--- config.mk ---
export PLATFORM = asap7
export DESIGN_NAME = pipe_scoreboard
export DESIGN_NICKNAME = d
export VERILOG_FILES = /design/src/rtl/pipe_sb_pkg.sv /design/src/rtl/sb_entry.sv /design/src/rtl/pipe_scoreboard.sv
export SDC_FILE = /design/constraint.sdc
export NUM_CORES = 1
export LEC_CHECK = 0
export BUFFER_PORTS_ARGS = -buffer_cell BUFx2_ASAP7_75t_R
export CAP_MARGIN = 20
export CORE_MARGIN = 1.5
export CORE_UTILIZATION = 55
export CORNER = BC
export CTS_CLUSTER_DIAMETER = 15
export CTS_CLUSTER_SIZE = 12
export DETAILED_ROUTE_END_ITERATION = 12
export GPL_TIMING_DRIVEN = 0
export PLACE_DENSITY = 0.74
export SYNTH_ARGS = -nofsm -noshare
export SYNTH_HDL_FRONTEND = slang
export SYNTH_SLANG_ARGS = --single-unit
--- constraint.sdc ---
# times in ps, capacitances in fF
create_clock -name clk -period 375 [get_ports clk]
set_clock_uncertainty 5 [all_clocks]
set_input_delay 56.25 -clock clk [delete_from_list [all_inputs] [get_ports clk]]
set_output_delay 56.25 -clock clk [all_outputs]
set_load 1 [all_outputs]
--- src/rtl/pipe_sb_pkg.sv ---
// rtl/pipe_sb_pkg.sv - shared defaults, entry type and hazard predicate for pipe_scoreboard
package pipe_sb_pkg;

  localparam int NUM_REGS_DEF = 32;
  localparam int REG_AW_DEF   = 5;
  localparam int LAT_W_DEF    = 3;
  localparam int TAG_W_DEF    = 3;

  typedef struct packed {
    logic                 busy;
    logic [LAT_W_DEF-1:0] cnt;
    logic [TAG_W_DEF-1:0] tag;
  } sb_entry_t;

  // A source must wait while its producer is in flight and not yet on the bypass.
  function automatic logic src_hazard(input logic used, input logic nonzero,
                                      input logic busy, input logic cnt_nz);
    return used & nonzero & busy & cnt_nz;
  endfunction

endpackage

--- src/rtl/sb_entry.sv ---
// rtl/sb_entry.sv - busy/countdown/tag state for one architectural register
module sb_entry #(
  parameter int LAT_W = 3,
  parameter int TAG_W = 3
) (
  input  logic             clk,
  input  logic             rst,
  input  logic             set,
  input  logic [LAT_W-1:0] set_lat,
  input  logic [TAG_W-1:0] set_tag,
  input  logic             wb_hit,
  input  logic [TAG_W-1:0] wb_tag,
  output logic             busy,
  output logic [LAT_W-1:0] cnt,
  output logic [TAG_W-1:0] tag
);

  logic             busy_q, busy_d;
  logic [LAT_W-1:0] cnt_q, cnt_d;
  logic [TAG_W-1:0] tag_q, tag_d;

  // A new issue overrides a same-cycle retire so the newer producer stays tracked.
  always_comb begin
    busy_d = busy_q;
    cnt_d  = (busy_q && cnt_q != '0) ? cnt_q - 1'b1 : cnt_q;
    tag_d  = tag_q;
    if (wb_hit && busy_q && tag_q == wb_tag) busy_d = 1'b0;
    if (set) begin
      busy_d = 1'b1;
      cnt_d  = set_lat;
      tag_d  = set_tag;
    end
  end

  always_ff @(posedge clk) begin
    if (rst) begin
      busy_q <= 1'b0;
      cnt_q  <= '0;
      tag_q  <= '0;
    end else begin
      busy_q <= busy_d;
      cnt_q  <= cnt_d;
      tag_q  <= tag_d;
    end
  end

  assign busy = busy_q;
  assign cnt  = cnt_q;
  assign tag  = tag_q;

endmodule

--- src/rtl/pipe_scoreboard.sv ---
// rtl/pipe_scoreboard.sv - register scoreboard driving ID stall and bypass-select
module pipe_scoreboard
  import pipe_sb_pkg::*;
#(
  parameter int NUM_REGS = NUM_REGS_DEF,
  parameter int REG_AW   = REG_AW_DEF,
  parameter int LAT_W    = LAT_W_DEF,
  parameter int TAG_W    = TAG_W_DEF
) (
  input  logic              clk,
  input  logic              rst,
  input  logic              iss_valid,
  input  logic [REG_AW-1:0] iss_src1,
  input  logic [REG_AW-1:0] iss_src2,
  input  logic              iss_src1_used,
  input  logic              iss_src2_used,
  input  logic              iss_wb_en,
  input  logic [REG_AW-1:0] iss_dest,
  input  logic [LAT_W-1:0]  iss_lat,
  input  logic              iss_flush,
  output logic [TAG_W-1:0]  iss_tag,
  output logic              stall,
  output logic              fwd1_pend,
  output logic              fwd2_pend,
  input  logic              wb_valid,
  input  logic [REG_AW-1:0] wb_dest,
  input  logic [TAG_W-1:0]  wb_tag,
  output logic [31:0]       stall_count
);

  logic             busy [NUM_REGS];
  logic [LAT_W-1:0] cnt  [NUM_REGS];
  logic [TAG_W-1:0] tag  [NUM_REGS];

  logic [TAG_W-1:0] next_tag_q, next_tag_d;
  logic [31:0]      stall_count_q, stall_count_d;
  logic             haz1, haz2, issue_ok;

  assign busy[0] = 1'b0;
  assign cnt[0]  = '0;
  assign tag[0]  = '0;

  for (genvar i = 1; i < NUM_REGS; i++) begin : g_entry
    sb_entry #(.LAT_W(LAT_W), .TAG_W(TAG_W)) u_entry (
      .clk     (clk),
      .rst     (rst),
      .set     (issue_ok && iss_dest == REG_AW'(i)),
      .set_lat (iss_lat),
      .set_tag (next_tag_q),
      .wb_hit  (wb_valid && wb_dest == REG_AW'(i)),
      .wb_tag  (wb_tag),
      .busy    (busy[i]),
      .cnt     (cnt[i]),
      .tag     (tag[i])
    );
  end

  always_comb begin
    haz1      = src_hazard(iss_src1_used, iss_src1 != '0, busy[iss_src1], cnt[iss_src1] != '0);
    haz2      = src_hazard(iss_src2_used, iss_src2 != '0, busy[iss_src2], cnt[iss_src2] != '0);
    stall     = iss_valid & ~iss_flush & (haz1 | haz2);
    fwd1_pend = iss_src1_used & (iss_src1 != '0) & busy[iss_src1] & (cnt[iss_src1] == '0);
    fwd2_pend = iss_src2_used & (iss_src2 != '0) & busy[iss_src2] & (cnt[iss_src2] == '0);
    issue_ok  = iss_valid & ~iss_flush & ~stall & iss_wb_en & (iss_dest != '0);
    iss_tag   = next_tag_q;
    next_tag_d    = issue_ok ? next_tag_q + 1'b1 : next_tag_q;
    stall_count_d = (stall && stall_count_q != 32'hFFFF_FFFF) ? stall_count_q + 32'd1
                                                              : stall_count_q;
  end

  always_ff @(posedge clk) begin
    if (rst) begin
      next_tag_q    <= '0;
      stall_count_q <= '0;
    end else begin
      next_tag_q    <= next_tag_d;
      stall_count_q <= stall_count_d;
    end
  end

  assign stall_count = stall_count_q;

endmodule
==> metrics.yaml <==
outcome: "finished clean"
yosysTopAreaCell: "DFFHQNx1"
slew_viol_final: 0
pin_count: 72
min_to: "g_entry[22].u_entry.cnt[2]"
area_delta_synth_final_pct: 7.117
crit_type: "reg -> reg"
r2r_cells: 14
grt_max_degree: 13
cts.sinks: 252
startpoint_type: "flop"
utilization_pct: 59.66
syn_inst: 1765
yosysSeqAreaShare_pct: 33.68
tightest_slew_ps: 69.45
layout-drive-gt1-share_pct: 37.87
relSlewSlack_pct: 78.30
hp-start: "iss_lat[2]"
slowest_stage: "DFFHQNx1"
reg2reg_setup_slack_ps: 6
dp_hpwl_um: 4753
switching_share_pct: 25.49
drc: 0
rsz0062_at_grt: "false"
reg2reg_from: "g_entry[28].u_entry.cnt[0]"
fin_ws_ps: 6.307
route.m3.wl_um: 2993
cts-root-buf: "BUFx4"
p_int_mw: 1.401
clock.fmax_ghz: 2.712
cp.arrival_ps: 427
period_minus_slack_ps: 368.7
hold_buffers: 0
die_h_um: 22.92
ys_ff_latch: 252
final_nets: 1910
die-area_um2: 525.1
vias: 17820
wl_per_cell_um: 3.105
p_sw_uw: 479.3
final.period_utilization_pct: 98.32
n_antenna_cell: 0
totalWireLength_um: 6276
timing.hold.ws_ps: 18.00
crit_path_start: "g_entry[28].u_entry.cnt[0]"
end_kind: "flop"
cts_buffers: 24
design_area_um2: 233.7
grtUsageTotal_pct: 13.73
yosysUniqueCellTypes: 35
grt_pass1_vias: 15100
critPathRequiredTime_ps: 433
tns_ps: 0
gp_congestion: 0.6365
yosysTopAreaCellShare_pct: 33.68
syn_nets: 1799
power_density_nw_per_um2: 8046
clkLatencyLatePin_ps: 75
port_buffers: 64
drv_cap: 0
avgSynthCellArea_um2: 0.1236
ant_nets: 0
hold_depth: 3
route.m4.wl_um: 872
viasPerCell: 8.816
clkTransAtPathRegs_ps: 14
final-hold-violation-count: 0
grt_pass1_wl_um: 9048
dp_slack_ps: -59.37
placed_area_um2: 227.1
pwr-share-seq_pct: 54.4
pwr-share-clk_pct: 33.0
peakVddDrop_mv: 3.628
max_stage_delay_ps: 43
rows: 73
drt-m2-wl_um: 2231
grt_overflow: 0
fill_cells: 2042
drtIter0Drc: 586
synth_area_leaders: "DFFHQNx1 34%, OA211x2 11%, XOR2x2 7.1%, OR3x1 5.7%, NAND2x1 4.8%"
hold_path_class: "in -> reg"
core-area_um2: 391.7
pwr-share-comb_pct: 12.6
cp_max_fo: 10
r2r_end: "g_entry[5].u_entry.cnt[1]"
cts_tree: "done"
die_w_um: 22.92
total_leakage_power_nw: 161.7
cts_max_level: 1
crit_chain: "BUFx3 > NAND2x1 > OA211x2 > OR4x1 > OA211x2 > OR3x1 > AND4x1 > BUFx6f > BUFx6f > OR5x1 > BUFx6f > BUFx6f > NOR2x1 > OA211x2"
clk_path_buf_depth: 3
yosys_warnings: 1
first_pass_iters: 4
setup_viol_count_final: 0
start_util_pct: 55.70
syn_area_um2: 218.2
cp_common_cell: "BUFx6f"
-- layout make-up --
class,instances,area (µm²),share of cell area (%)
Buffer,124,9.564,4.093
Multi-Input combinational cell,1203,127.4,54.53
Tap cell,146,4.257,1.822
Timing Repair Buffer,86,6.663,2.851
Sequential cell,252,73.51,31.46
Inverter,185,8.106,3.469
Clock buffer,25,4.155,1.778
-- kinds of logic after synthesis --
family / after synthesis / share of synthesized area, %
compound gates: 477 / 24.27
simple gates: 616 / 25.93
buf+inv: 311 / 8.107
flops: 252 / 33.68
xor+xnor: 109 / 8.013
-- power groups by stage --
stage	Clock (mW)	Combinational, mW	Sequential (mW)
after floorplan	0	0.175	1.06
after global placement	0	0.227	1.06
after detailed placement	0	0.228	1.06
after CTS	0.618	0.231	1.02
after global routing	0.648	0.241	1.02
final	0.621	0.236	1.02
-- flip-flops by register name, indices dropped and copies added, names as in the netlist --
signal / count
iss_tag: 3
g_entry.u_entry.cnt: 93
g_entry.u_entry.tag: 93
g_entry.u_entry.busy: 31
stall_count: 32
-- worst max path at each step --
stage	to	depth (start not counted)
floorplan	stall	12
global placement	stall	13
detailed placement	stall	13
CTS	stall	9
global route	stall	10
finish	g_entry[5].u_entry.cnt[1]	14
-- layout by cell type, fill, tap and decap left out, drive strengths merged, types with 12 or more instances in the layout --
cell type | synthesis | layout
OR5 | 15 | 15
OR4 | 20 | 20
AND5 | 23 | 23
INV | 185 | 185
XNOR2 | 12 | 12
AND3 | 94 | 94
AO21 | 96 | 96
AOI211 | 12 | 12
NAND2 | 119 | 119
OR3 | 143 | 143
OAI21 | 28 | 28
AOI21 | 23 | 23
AND4 | 39 | 39
BUF | 126 | 235
AND2 | 37 | 37
XOR2 | 97 | 97
OR2 | 20 | 20
DFFHQN | 252 | 252
NOR2 | 97 | 97
OA211 | 206 | 206
OA21 | 90 | 91
-- through the flow --
stage | std cells | power, mW
floorplan | 1765 | 1.231
global placement | 1975 | 1.283
detailed placement | 1975 | 1.284
CTS | 2012 | 1.872
global route | 2021 | 1.911
finish | 2021 | 1.880
-- cells in the mapped netlist --
cell and n:
OA33x2 1, AO21x1 96, AOI22x1 9, INVx2 1
AND3x1 94, AOI21x1 23, OAI21x1 28, XOR2x2 97
INVx1 184, AOI211x1 12, AND5x1 23, NOR3x1 6
XNOR2x2 12, DFFHQNx1 252, OA211x2 206, NAND2x1 119
NOR2x1 96, AND2x2 37, BUFx3 12, AO32x1 2
OA222x2 2, BUFx2 111, NOR2x2 1, AO22x1 1
AO221x1 5, OA21x2 90, AOI221x1 1, NAND3x1 3
OR2x2 20, BUFx6f 3, OR4x1 20, OR5x1 15
AO222x2 1, OR3x1 143, AND4x1 39
-- critical path, delay by kind of cell (launching register included) --
kind,cells,cell delay (ps)
buffers and inverters,5,84
flip-flops,1,43
AND/OR/NAND/NOR,6,139
AO/OA/AOI/OAI,3,76
-- timing repair --
action / in CTS / in global routing
hold endpoints to repair: 0 / 0
setup buffers: 13 / 9
pin swaps: 4 / 3
gates resized for setup: 8 / 2
endpoints found under the setup margin: 1 / 13
cloned: 1 / 0
-- metal layers --
layer / part of all wire, % / track usage, %
M6: 0 / 0
M5: 2.8 / 2.733
M2: 36 / 32.62
M4: 14 / 3.305
M3: 48 / 27.91
M7: 0 / 0
Note: power is estimated with default switching activity, not from simulation.
